==> src/rtl/debounce_bank.sv <==
// debounce_bank: multi-channel debouncer for push-buttons and sensors.
// Each channel synchronises its raw pin, normalises polarity so 1 = pressed,
// and accepts a level change only after SETTLE_TIME stable cycles. It emits a
// clean level plus one-cycle press/release strobes.
// Build option DEBOUNCE_LONG_PRESS_EN adds a per-channel long-press strobe;
// without it long_pulse is tied low and no long counters exist.
module debounce_bank #(
  parameter int CHANNELS    = 4,
  parameter int SETTLE_TIME = 500000,
  parameter int CNT_W       = 24,
  parameter int SYNC_STAGES = 2,
  parameter int ACTIVE_LOW  = 1,
  parameter int LONG_TIME   = 50000000,
  parameter int LONG_W      = 26
) (
  input  logic                clk_50_mhz,
  input  logic                rst_n,
  input  logic [CHANNELS-1:0] btn_in,
  output logic [CHANNELS-1:0] level_out,
  output logic [CHANNELS-1:0] press_pulse,
  output logic [CHANNELS-1:0] release_pulse,
  output logic [CHANNELS-1:0] long_pulse,
  output logic                any_active,
  output logic                busy
);

  localparam logic             INACTIVE_RAW = (ACTIVE_LOW != 0);
  localparam logic [CNT_W-1:0] SETTLE_LAST  = CNT_W'(SETTLE_TIME - 1);

  typedef enum logic {IDLE, SETTLING} state_t;

  logic [CHANNELS-1:0] level_nxt;
  logic [CHANNELS-1:0] busy_nxt;

  for (genvar i = 0; i < CHANNELS; i++) begin : g_chan
    logic [SYNC_STAGES-1:0] sync;
    logic                   pressed;
    logic                   candidate;
    logic                   level_q;
    logic                   press_q;
    logic                   release_q;
    logic                   long_q;
    logic                   accept;
    logic [CNT_W-1:0]       cnt;
    state_t                 state;

    // Synchroniser chain; reset parks it at the idle pin level so no false press appears
    always_ff @(posedge clk_50_mhz) begin
      if (!rst_n) begin
        sync <= {SYNC_STAGES{INACTIVE_RAW}};
      end else begin
        sync <= {sync[SYNC_STAGES-2:0], btn_in[i]};
      end
    end

    assign pressed = sync[SYNC_STAGES-1] ^ INACTIVE_RAW;

    // The candidate has been stable long enough and is about to become the level
    assign accept       = (state == SETTLING) && (pressed == candidate) && (cnt == SETTLE_LAST);
    assign level_nxt[i] = accept ? candidate : level_q;
    assign busy_nxt[i]  = (pressed != level_nxt[i]);

    // Settle FSM: track a candidate level and accept it after an unbroken stable run
    always_ff @(posedge clk_50_mhz) begin
      if (!rst_n) begin
        state     <= IDLE;
        candidate <= 1'b0;
        cnt       <= '0;
        level_q   <= 1'b0;
        press_q   <= 1'b0;
        release_q <= 1'b0;
      end else begin
        press_q   <= 1'b0;
        release_q <= 1'b0;
        case (state)
          IDLE: begin
            if (pressed != level_q) begin
              candidate <= pressed;
              cnt       <= '0;
              state     <= SETTLING;
            end
          end
          SETTLING: begin
            if (pressed != candidate) begin
              candidate <= pressed;
              cnt       <= '0;
              if (pressed == level_q) begin
                state <= IDLE;
              end
            end else if (accept) begin
              level_q   <= candidate;
              press_q   <= candidate;
              release_q <= ~candidate;
              cnt       <= '0;
              state     <= IDLE;
            end else begin
              cnt <= cnt + 1'b1;
            end
          end
          default: begin
            state <= IDLE;
          end
        endcase
      end
    end

`ifdef DEBOUNCE_LONG_PRESS_EN
    localparam logic [LONG_W-1:0] LONG_LAST = LONG_W'(LONG_TIME - 1);
    localparam logic [LONG_W-1:0] LONG_SAT  = LONG_W'(LONG_TIME);

    logic [LONG_W-1:0] lcnt;

    // Hold timer: fires once per press, then parks at LONG_SAT until release
    always_ff @(posedge clk_50_mhz) begin
      if (!rst_n) begin
        lcnt   <= '0;
        long_q <= 1'b0;
      end else begin
        long_q <= 1'b0;
        if (!level_q) begin
          lcnt <= '0;
        end else if (lcnt == LONG_LAST) begin
          long_q <= 1'b1;
          lcnt   <= LONG_SAT;
        end else if (lcnt != LONG_SAT) begin
          lcnt <= lcnt + 1'b1;
        end
      end
    end
`else
    assign long_q = 1'b0;
`endif

    assign level_out[i]     = level_q;
    assign press_pulse[i]   = press_q;
    assign release_pulse[i] = release_q;
    assign long_pulse[i]    = long_q;
  end

  // Summary flags taken from next-state values so they line up with level_out
  always_ff @(posedge clk_50_mhz) begin
    if (!rst_n) begin
      any_active <= 1'b0;
      busy       <= 1'b0;
    end else begin
      any_active <= |level_nxt;
      busy       <= |busy_nxt;
    end
  end

endmodule
==> config.mk <==
export PLATFORM = ihp-sg13g2
export DESIGN_NAME = debounce_bank
export DESIGN_NICKNAME = d
export VERILOG_FILES = /design/src/rtl/debounce_bank.sv
export SDC_FILE = /design/constraint.sdc
export NUM_CORES = 1
export LEC_CHECK = 0
export ABC_AREA = 0
export BUFFER_PORTS_ARGS = -buffer_cell sg13g2_buf_2
export CAP_MARGIN = 20
export CORE_ASPECT_RATIO = 0.8
export CORE_MARGIN = 22
export CORE_UTILIZATION = 25
export CTS_CLUSTER_SIZE = 8
export DETAILED_ROUTE_END_ITERATION = 10
export RECOVER_POWER = 25
export REMOVE_ABC_BUFFERS = 1
export SLEW_MARGIN = 40
export SYNTH_ARGS = -nofsm -noshare
export SYNTH_HDL_FRONTEND = slang
export SYNTH_SLANG_ARGS = --single-unit
==> constraint.sdc <==
create_clock -name clk_50_mhz -period 1.42 [get_ports clk_50_mhz]
set_clock_uncertainty 0.1 [all_clocks]
set_input_delay 0.071 -clock clk_50_mhz [delete_from_list [all_inputs] [get_ports clk_50_mhz]]
set_output_delay 0.071 -clock clk_50_mhz [all_outputs]
set_load 0.01 [all_outputs]
==> reports/metrics.yaml, run 1 <==
root_buffer: "buf_8"
p_clk_share_pct: 47.8
slowest_stage: "nor4_2"
endpoint_kind: "flip-flop"
rsz0062_at_grt: "true"
fin_tns_setup_ns: -0.144
antenna_found_initial: 0
worstPathRequired_ns: 1.58
cts-htree-levels: 5
path_clk_slew_ns: 0.02
power_density_nw_per_um2: 602
fp.dieArea_sq_um: 68200
tightest_slew_ns: 0.305
vias: 5444
crit_family: "simple AND/OR/NAND/NOR gates"
cap_violations: 0
fp.dieH_um: 238
antennaDiodeCount: 0
synthMostInstantiatedCell: "nor2_1"
grt_pass1_vias: 5643
drt-pass1-iter-count: 4
yosysUniqueCellTypes: 36
gp_congestion: 0.465
synth_top_area_cell: "dfrbpq_1"
syn_area_sq_um: 11800
path_cells: "nor4_2, buf_2, nand3_1, nor4_2, mux2_1, xor2_1, nand4_1, and2_1"
cp_num_buf_inv: 1
syn2layout_area_growth_pct: 37.9
cts_buffers: 49
failed_checks: "max-fanout violations, negative setup slack"
ios: 24
synthCells: 697
cts.sinks: 126
synth_seq_cells: 126
combPwrFrac_pct: 2.6
wl_per_cell_um: 19.7
total_power_mw: 9.75
synthTopCellsByArea: "dfrbpq_1, nor2_1, xor2_1, xnor2_1, nand2_1"
switching_share_pct: 15.4
hold_depth: 3
slew_viol_final: 0
overflow: 0
start_util_pct: 25.2
worstHoldEndpoint: "g_chan[3].sync[0]"
rows: 51
grt_pass1_wl_um: 33500
r2r-start: "g_chan[2].cnt[5]"
max_stage_delay_ns: 0.22
grt.total_usage_pct: 4.14
totalWireLength_um: 21300
cp.arrival_ns: 1.64
finalCritPeriodShare_pct: 105
reg2reg_depth: 8
min_path_type: "primary input to flip-flop"
ys_seq_area_share_pct: 52.5
timing.rr.end: "busy"
timing.fmax_mhz: 672
drive_above_1_share_pct: 15.1
p_leak_nw: 1990
hp-start: "btn_in[3]"
reg2reg_slack_ns: -0.07
n_fill_cell: 2994
fin_crit_ns: 1.49
core_area_sq_um: 46600
cp.depth: 8
vias_per_cell: 5.05
yosys-top-cells-count: "nor2_1, dfrbpq_1, xor2_1, nand2_1, buf_1"
finalSetupViolCount: 5
internal-power_mw: 8.25
yosys_most_used_dff: "dfrbpq_1"
yosysTopAreaCellShare_pct: 52.5
grt_max_degree: 17
drcViolationCount: 0
setup_slack_ns: -0.0673
clk_latency_ns: 0.37
path_class: "flip-flop to flip-flop"
dp_hpwl_um: 15000
die_x_um: 286
yosys_warnings: 1
fanout_violations: 1
clockBufferDepth: 3
peakVddDrop_mv: 10.1
start_kind: "flip-flop"
final_nets: 1083
avgSynthCellArea_sq_um: 16.9
power.switching_mw: 1.50
drtIter0Drc: 195
p_seq_share_pct: 49.6
n_tap_cell: 0
path_max_fanout: 2
hold_viol: 0
final_antenna_net_count: 0
crit_top_cell: "nor4_2"
preCtsSetupSlack_ns: -0.0742
cts_tree: "done"
numPortBuffers: 19
relSlewSlack_pct: 87.8
status: "finished, violations left"
==> sequential cells by signal, summed over array words and instances, names as in the netlist <==
name / count
any_active: 1
busy: 1
g_chan.candidate: 4
g_chan.cnt: 96
g_chan.level_q: 4
g_chan.press_q: 4
g_chan.release_q: 4
g_chan.state: 4
g_chan.sync: 8
==> placed cells by master (no fill, tap or decap), types with 16 or more instances in the layout <==
| cell | netlist | layout |
|---|---|---|
| a21oi_1 | 27 | 24 |
| buf_1 | 43 | 197 |
| buf_16 | 0 | 16 |
| buf_2 | 7 | 30 |
| buf_8 | 1 | 40 |
| dfrbpq_1 | 126 | 105 |
| dfrbpq_2 | 0 | 21 |
| nand2_1 | 52 | 43 |
| nand3_1 | 40 | 40 |
| nand4_1 | 24 | 24 |
| nor2_1 | 133 | 125 |
| nor4_2 | 7 | 16 |
| o21ai_1 | 23 | 23 |
| tiehi | 1 | 126 |
| xnor2_1 | 33 | 33 |
| xor2_1 | 54 | 54 |
==> worst max-delay path by stage <==
stage,from,to,slack [ns]
after global placement,g_chan[1].cnt[9],busy,-0.07
final,g_chan[2].cnt[5],busy,-0.07
after floorplan,g_chan[0].cnt[2],g_chan[0].cnt[23],-0.05
after CTS,g_chan[0].cnt[19],busy,-0.07
after detailed placement,g_chan[2].cnt[5],busy,-0.07
after global routing,g_chan[2].cnt[5],busy,-0.15
==> cells by family after synthesis <==
logic type	after synthesis	synth area share, %
mux	5	0.772
xor+xnor	87	10.7
simple gates	355	27.2
compound gates	57	4.60
flops	126	52.5
buf+inv	65	4.04
other cells	2	0.123
==> layer usage <==
layer	routed length (um)	vias up	track usage, %	share of wire, %
Metal5	0	-	0	0
Metal4	242	0	0	1.1
Metal3	9300	55	6.91	44
Metal2	11700	2319	9.91	55
Metal1	-	3070	-	-
==> metrics by stage <==
step	cells	area (sq um)	utilization, %	hold WS [ns]
after global routing	1077	16200	34.7	0.117
final	1077	16200	34.7	0.135
after CTS	1053	15700	33.7	0.123
after detailed placement	970	13800	29.5	0.135
after floorplan	774	12300	-	0.0443
after global placement	970	13800	29.5	0.134
==> layout make-up <==
cell class	count	area [sq um]	area share [%]
clock inverter	2	10.9	0.0672
timing repair buffer	252	2150	13.3
tie	130	943	5.82
sequential	126	6210	38.3
inverter	14	81.6	0.504
clock buffer	49	1500	9.28
multi-input combinational	504	5300	32.7
==> power by group through the flow <==
stage / Combinational, mW / Sequential (mW) / Clock, mW
floorplan: 0.125 / 4.87 / 0
global placement: 0.214 / 4.87 / 0
detailed placement: 0.216 / 4.87 / 0
CTS: 0.243 / 4.84 / 4.72
global route: 0.291 / 4.84 / 4.90
finish: 0.257 / 4.84 / 4.66
==> worst min-delay path: cells and delay by family <==
kind	cells	cell delay (ns)
simple gates	1	0.05
buf+inv	2	0.42
==> what timing repair did <==
action / CTS / global route
setup buffers: 19 / 30
setup endpoints to repair: 28 / 69
resized for setup: 13 / 78
hold buffers: 14 / 0
pin swaps: 18 / 68
hold endpoints to repair: 15 / 0
Note: power is estimated with default switching activity, not from simulation.
==> run 2, diff against run 1 <==
--- a/config.mk
+++ b/config.mk
@@ -8,11 +8,14 @@
 export ABC_AREA = 0
 export BUFFER_PORTS_ARGS = -buffer_cell sg13g2_buf_2
 export CAP_MARGIN = 20
+export CELL_PAD_IN_SITES_DETAIL_PLACEMENT = 0
+export CELL_PAD_IN_SITES_GLOBAL_PLACEMENT = 1
 export CORE_ASPECT_RATIO = 0.8
 export CORE_MARGIN = 22
 export CORE_UTILIZATION = 25
 export CTS_CLUSTER_SIZE = 8
 export DETAILED_ROUTE_END_ITERATION = 10
+export PLACE_DENSITY_LB_ADDON = 0.1
 export RECOVER_POWER = 25
 export REMOVE_ABC_BUFFERS = 1
 export SLEW_MARGIN = 40
==> run 2 against run 1 <==
- the run still ends with max-fanout violations, negative setup slack unresolved
- wire length increased by 7.4%
- combinational power up 4%
- setup slack improved by 0.0069 ns
- clock power rose by 1%
- sequential power about the same
- first-iteration DRC count decreased by 27%
- critical path depth is 1 lower
- final cell count is 2.5% higher
- final area up 1.3%
- global-route usage grew 0.33 points
- clock-buffer cell count unchanged
- non-clock buffer count is 27 higher
==> reports/metrics.yaml, run 2 (synthesized netlist as in run 1, its figures left out) <==
status: "finished, violations left"
failed_checks: "max-fanout violations, negative setup slack"
cap_violations: 0
tightest_slew_ns: 0.216
r2r-start: "g_chan[0].cnt[19]"
p_clk_share_pct: 48.0
hold_viol: 0
wl_per_cell_um: 20.7
instances_no_fill: 1104
start_kind: "flip-flop"
min_path_type: "primary input to flip-flop"
rows: 51
vias_per_cell: 5.00
regMostFlops: "g_chan.cnt"
crit_family: "simple AND/OR/NAND/NOR gates"
reg2reg_slack_ns: -0.06
reg.largest.list: "g_chan.cnt: 96 flops, g_chan.sync: 8 flops"
reg2reg_depth: 7
dp_hpwl_um: 17000
path_class: "flip-flop to flip-flop"
antennaDiodeCount: 0
clk_latency_ns: 0.37
cp-startpoint: "g_chan[0].cnt[19]"
cp.arrival_ns: 1.63
p_leak_nw: 1960
dp_cells: 1005
slowest_stage: "or4_1"
finish.instance_area_sq_um: 16400
overflow: 0
grt_pass1_vias: 5807
timing.rr.end: "busy"
grt.total_usage_pct: 4.47
finish.utilization_pct: 35.2
cp.depth: 7
clockBufferDepth: 3
layout_commonest_cell: "buf_1"
cp_num_buf_inv: 0
hp-start: "btn_in[3]"
preCtsSetupSlack_ns: -0.174
core_area_sq_um: 46600
start_util_pct: 25.2
syn2layout_area_growth_pct: 39.6
fin_tns_setup_ns: -0.264
setup_slack_ns: -0.0603
worstHoldEndpoint: "g_chan[3].sync[0]"
die_x_um: 286
crit_top_cell: "or4_1"
dpl_cell_area_sq_um: 14100
cts_buffers: 49
hold_depth: 3
final_nets: 1110
wl_metal2_um: 12300
largest_register_ffs: 96
final_antenna_net_count: 0
finalCritPeriodShare_pct: 104
switching_share_pct: 15.9
total_power_mw: 9.81
fanout_violations: 1
dr_wl_metal4_um: 120
drive_above_1_share_pct: 16.1
power.switching_mw: 1.56
endpoint_kind: "flip-flop"
totalWireLength_um: 22800
ios: 24
max_stage_delay_ns: 0.21
gp_congestion: 0.468
internal-power_mw: 8.25
n_fill_cell: 3070
cts.sinks: 126
cts-htree-levels: 5
dr_wl_metal3_um: 10500
power_density_nw_per_um2: 598
combPwrFrac_pct: 2.7
finalSetupViolCount: 11
n_tap_cell: 0
grt_max_degree: 17
fp.dieArea_sq_um: 68200
relSlewSlack_pct: 91.4
vias: 5523
path_max_fanout: 2
mostFrequentLayoutCells: "buf_1, tiehi, nor2_1"
path_cells: "or4_1, or4_1, nor3_2, mux2_1, xor2_1, nand4_1, and2_1"
timing.fmax_mhz: 676
worstPathRequired_ns: 1.57
holdWs_ns: 0.135
antenna_found_initial: 0
cts_tree: "done"
root_buffer: "buf_8"
path_clk_slew_ns: 0.02
numPortBuffers: 19
rsz0062_at_grt: "true"
fin_crit_ns: 1.48
drcViolationCount: 0
peakVddDrop_mv: 8.29
fp.dieH_um: 238
slew_viol_final: 0
drtIter0Drc: 143
p_seq_share_pct: 49.3
grt_pass1_wl_um: 35700
drt-pass1-iter-count: 5
run 2: what timing repair did:
action	4_1_cts	5_1_grt
endpoints found under the hold margin	11	0
hold buffers	5	0
resized for setup	27	67
setup endpoints to repair	36	73
setup buffers	16	33
pin swaps	43	64
gates cloned	0	0
run 2: worst register-to-register path, delay by kind of cell, from the launching register on:
| family | cells | stage delay, ns |
|---|---|---|
| multiplexers | 1 | 0.21 |
| AND/OR/NAND/NOR | 5 | 0.75 |
| XOR/XNOR | 1 | 0.12 |
| flip-flops | 1 | 0.17 |
run 2: layout make-up:
class,instances,area [sq um],area share [%]
Clock buffer,49,1500,9.16
Clock inverter,2,10.9,0.0663
Inverter,14,78.0,0.475
Multi-Input combinational cell,504,5370,32.7
Sequential cell,126,6190,37.7
Tie cell,130,943,5.75
Timing Repair Buffer,279,2320,14.1
run 2: worst max path at each step:
| stage | to | slack [ns] |
|---|---|---|
| after floorplan | g_chan[0].cnt[23] | -0.05 |
| after global placement | busy | -0.18 |
| after detailed placement | busy | -0.17 |
| after CTS | busy | -0.06 |
| after global routing | busy | -0.16 |
| final | busy | -0.06 |
run 2: layer usage:
metal	track usage, %	share of wire, %	up-vias
Metal1	-	-	3110
Metal2	10.3	54	2381
Metal3	7.82	46	32
Metal4	0	0.53	0
Metal5	0	0	-
run 2: power groups by stage:
| stage | Clock (mW) | Sequential [mW] | Combinational [mW] |
|---|---|---|---|
| 2_1_floorplan | 0 | 4.87 | 0.125 |
| 3_3_place_gp | 0 | 4.87 | 0.242 |
| 3_5_place_dp | 0 | 4.87 | 0.242 |
| 4_1_cts | 4.81 | 4.83 | 0.253 |
| 5_1_grt | 5.00 | 4.83 | 0.304 |
| 6_report | 4.71 | 4.84 | 0.267 |
==> run 3, diff against run 2 <==
--- a/config.mk
+++ b/config.mk
@@ -6,15 +6,15 @@
 export NUM_CORES = 1
 export LEC_CHECK = 0
 export ABC_AREA = 0
-export BUFFER_PORTS_ARGS = -buffer_cell sg13g2_buf_2
 export CAP_MARGIN = 20
-export CELL_PAD_IN_SITES_DETAIL_PLACEMENT = 0
-export CELL_PAD_IN_SITES_GLOBAL_PLACEMENT = 1
+export CELL_PAD_IN_SITES_DETAIL_PLACEMENT = 1
+export CELL_PAD_IN_SITES_GLOBAL_PLACEMENT = 2
 export CORE_ASPECT_RATIO = 0.8
 export CORE_MARGIN = 22
-export CORE_UTILIZATION = 25
+export CORE_UTILIZATION = 39
 export CTS_CLUSTER_SIZE = 8
 export DETAILED_ROUTE_END_ITERATION = 10
+export DONT_BUFFER_PORTS = 1
 export PLACE_DENSITY_LB_ADDON = 0.1
 export RECOVER_POWER = 25
 export REMOVE_ABC_BUFFERS = 1
==> run 3 against run 2 <==
- the run ends with negative hold slack, max-fanout violations, negative setup slack unresolved
- clock power barely moved
- fmax fell by 5.2%
- global-route usage up 2.4 points
- non-clock buffer count shrank 15
- total power fell by 0.27%
- utilization rose by 21 points
- highest routed layer is now Metal5
==> reports/metrics.yaml, run 3 (synthesized netlist as in run 1, its figures left out) <==
grt_pass1_vias: 6060
max_stage_delay_ns: 0.24
finish.instance_area_sq_um: 16400
hold_viol: 75
cp-startpoint: "g_chan[0].cnt[22]"
slew_viol_final: 0
root_buffer: "buf_8"
power.switching_mw: 1.53
start_util_pct: 40.1
switching_share_pct: 15.6
vias_per_cell: 5.21
relSlewSlack_pct: 90.0
clk_latency_ns: 0.37
reg2reg_depth: 10
fp.dieH_um: 199
p_leak_nw: 792
start_kind: "flip-flop"
final_nets: 1095
fp.dieArea_sq_um: 47500
instances_no_fill: 1089
slowest_stage: "or4_1"
dp_cells: 964
clockBufferDepth: 3
regMostFlops: "g_chan.cnt"
timing.rr.end: "g_chan[0].press_q"
min_path_type: "primary input to flip-flop"
cts_tree: "done"
postCtsHoldBufs: 16
overflow: 0
r2r-start: "g_chan[0].cnt[22]"
antenna_found_initial: 0
path_cells: "or4_1, or4_1, nor3_2, buf_1, buf_1, buf_1, buf_1, buf_2, buf_8, and3_1"
layout_commonest_cell: "buf_1"
die_x_um: 238
cts-htree-levels: 5
gp_congestion: 0.481
power_density_nw_per_um2: 596
vias: 5675
numPortBuffers: 0
core_area_sq_um: 29300
ios: 24
p_clk_share_pct: 47.8
reg2reg_slack_ns: -0.14
endpoint_kind: "flip-flop"
drive_above_1_share_pct: 17.5
drcViolationCount: 0
worstHoldEndpoint: "g_chan[0].release_q"
timing.fmax_mhz: 640
finalCritPeriodShare_pct: 110
fanout_violations: 1
mostFrequentLayoutCells: "buf_1, tiehi, nor2_1"
drtIter0Drc: 195
hp-start: "rst_n"
cp_num_buf_inv: 6
failed_checks: "negative hold slack, max-fanout violations, negative setup slack"
wl_per_cell_um: 22.7
path_max_fanout: 2
p_seq_share_pct: 49.5
internal-power_mw: 8.26
drt-pass1-iter-count: 4
crit_top_cell: "buf_1"
rows: 40
totalWireLength_um: 24700
setup_slack_ns: -0.141
path_clk_slew_ns: 0.02
cts.sinks: 126
cap_violations: 0
path_class: "flip-flop to flip-flop"
tightest_slew_ns: 0.251
dp_hpwl_um: 17400
hold_depth: 2
cts_buffers: 49
total_power_mw: 9.79
crit_family: "simple AND/OR/NAND/NOR gates"
syn2layout_area_growth_pct: 39.6
fin_crit_ns: 1.56
rsz0062_at_grt: "true"
holdWs_ns: -0.311
status: "finished, violations left"
finalSetupViolCount: 34
preCtsSetupSlack_ns: -0.138
final_antenna_net_count: 0
grt.total_usage_pct: 6.87
n_tap_cell: 0
worstPathRequired_ns: 1.57
reg.largest.list: "g_chan.cnt: 96 flops, g_chan.sync: 8 flops"
dpl_cell_area_sq_um: 13700
grt_max_degree: 33
largest_register_ffs: 96
cp.arrival_ns: 1.71
combPwrFrac_pct: 2.7
antennaDiodeCount: 0
peakVddDrop_mv: 10.1
grt_pass1_wl_um: 38500
run 3: cell types whose count changed in the layout (fill, tap and decap cells not counted), moves of 3 or more:
cell and delta:
buf_1 -26, dlygate4sd3_1 +11, dfrbpq_1 -6, dfrbpq_2 +6, nor2_1 -4, nor2_2 +4, buf_2 +3, buf_8 -3
run 3: per-stage QoR:
stage,util (%),TNS (ns)
2_1_floorplan,-,-0.0943
3_3_place_gp,46.8,-0.443
3_5_place_dp,46.8,-2.30
4_1_cts,54.2,-1.02
5_1_grt,56.0,-6.55
6_report,56.0,-1.78
run 3: layer usage:
metal,global-route usage [%],vias up,routed length [um]
Metal1,-,3084,-
Metal2,18.3,2543,14700
Metal3,10.2,46,9860
Metal4,0,2,142
Metal5,0,-,6
run 3: worst reg2reg max path, stage delays in order, from the launching register on:
cell      delay [ns]
dfrbpq_1        0.18
or4_1           0.23
or4_1           0.24
nor3_2          0.14
buf_1           0.11
buf_1           0.08
buf_1           0.06
buf_1           0.06
buf_2           0.08
buf_8           0.07
and3_1          0.11
run 3: power by group through the flow:
stage          registers (mW)  logic [mW]  clock network (mW)
3_5_place_dp             4.87       0.209                   0
6_report                 4.84       0.267                4.68
5_1_grt                  4.84       0.299                4.92
4_1_cts                  4.84       0.249                4.73
2_1_floorplan            4.87       0.125                   0
3_3_place_gp             4.87       0.204                   0
run 3: timing repair:
action                                 4_1_cts  5_1_grt
setup buffers                               26       40
resized for setup                           35       84
setup endpoints to repair                   46       84
endpoints found under the hold margin       86       73
pin swaps                                   57       79
run 3: worst max-delay path by stage:
stage	endpoint	slack, ns	cells past startpoint
6_report	g_chan[0].press_q	-0.14	10
5_1_grt	g_chan[2].cnt[19]	-0.22	9
4_1_cts	g_chan[2].cnt[19]	-0.09	9
3_5_place_dp	busy	-0.14	8
3_3_place_gp	busy	-0.08	8
2_1_floorplan	g_chan[0].cnt[23]	-0.05	7
run 3: cell type report:
cell class              instances  area (sq um)
fillers                      1970         12900
flip-flops and latches        126          6200
multi-input cells             504          5400
repair buffers                264          2270
clock buffers                  49          1500
tie cells                     130           943
inverters                      14          81.6
clock inverters                 2          10.9
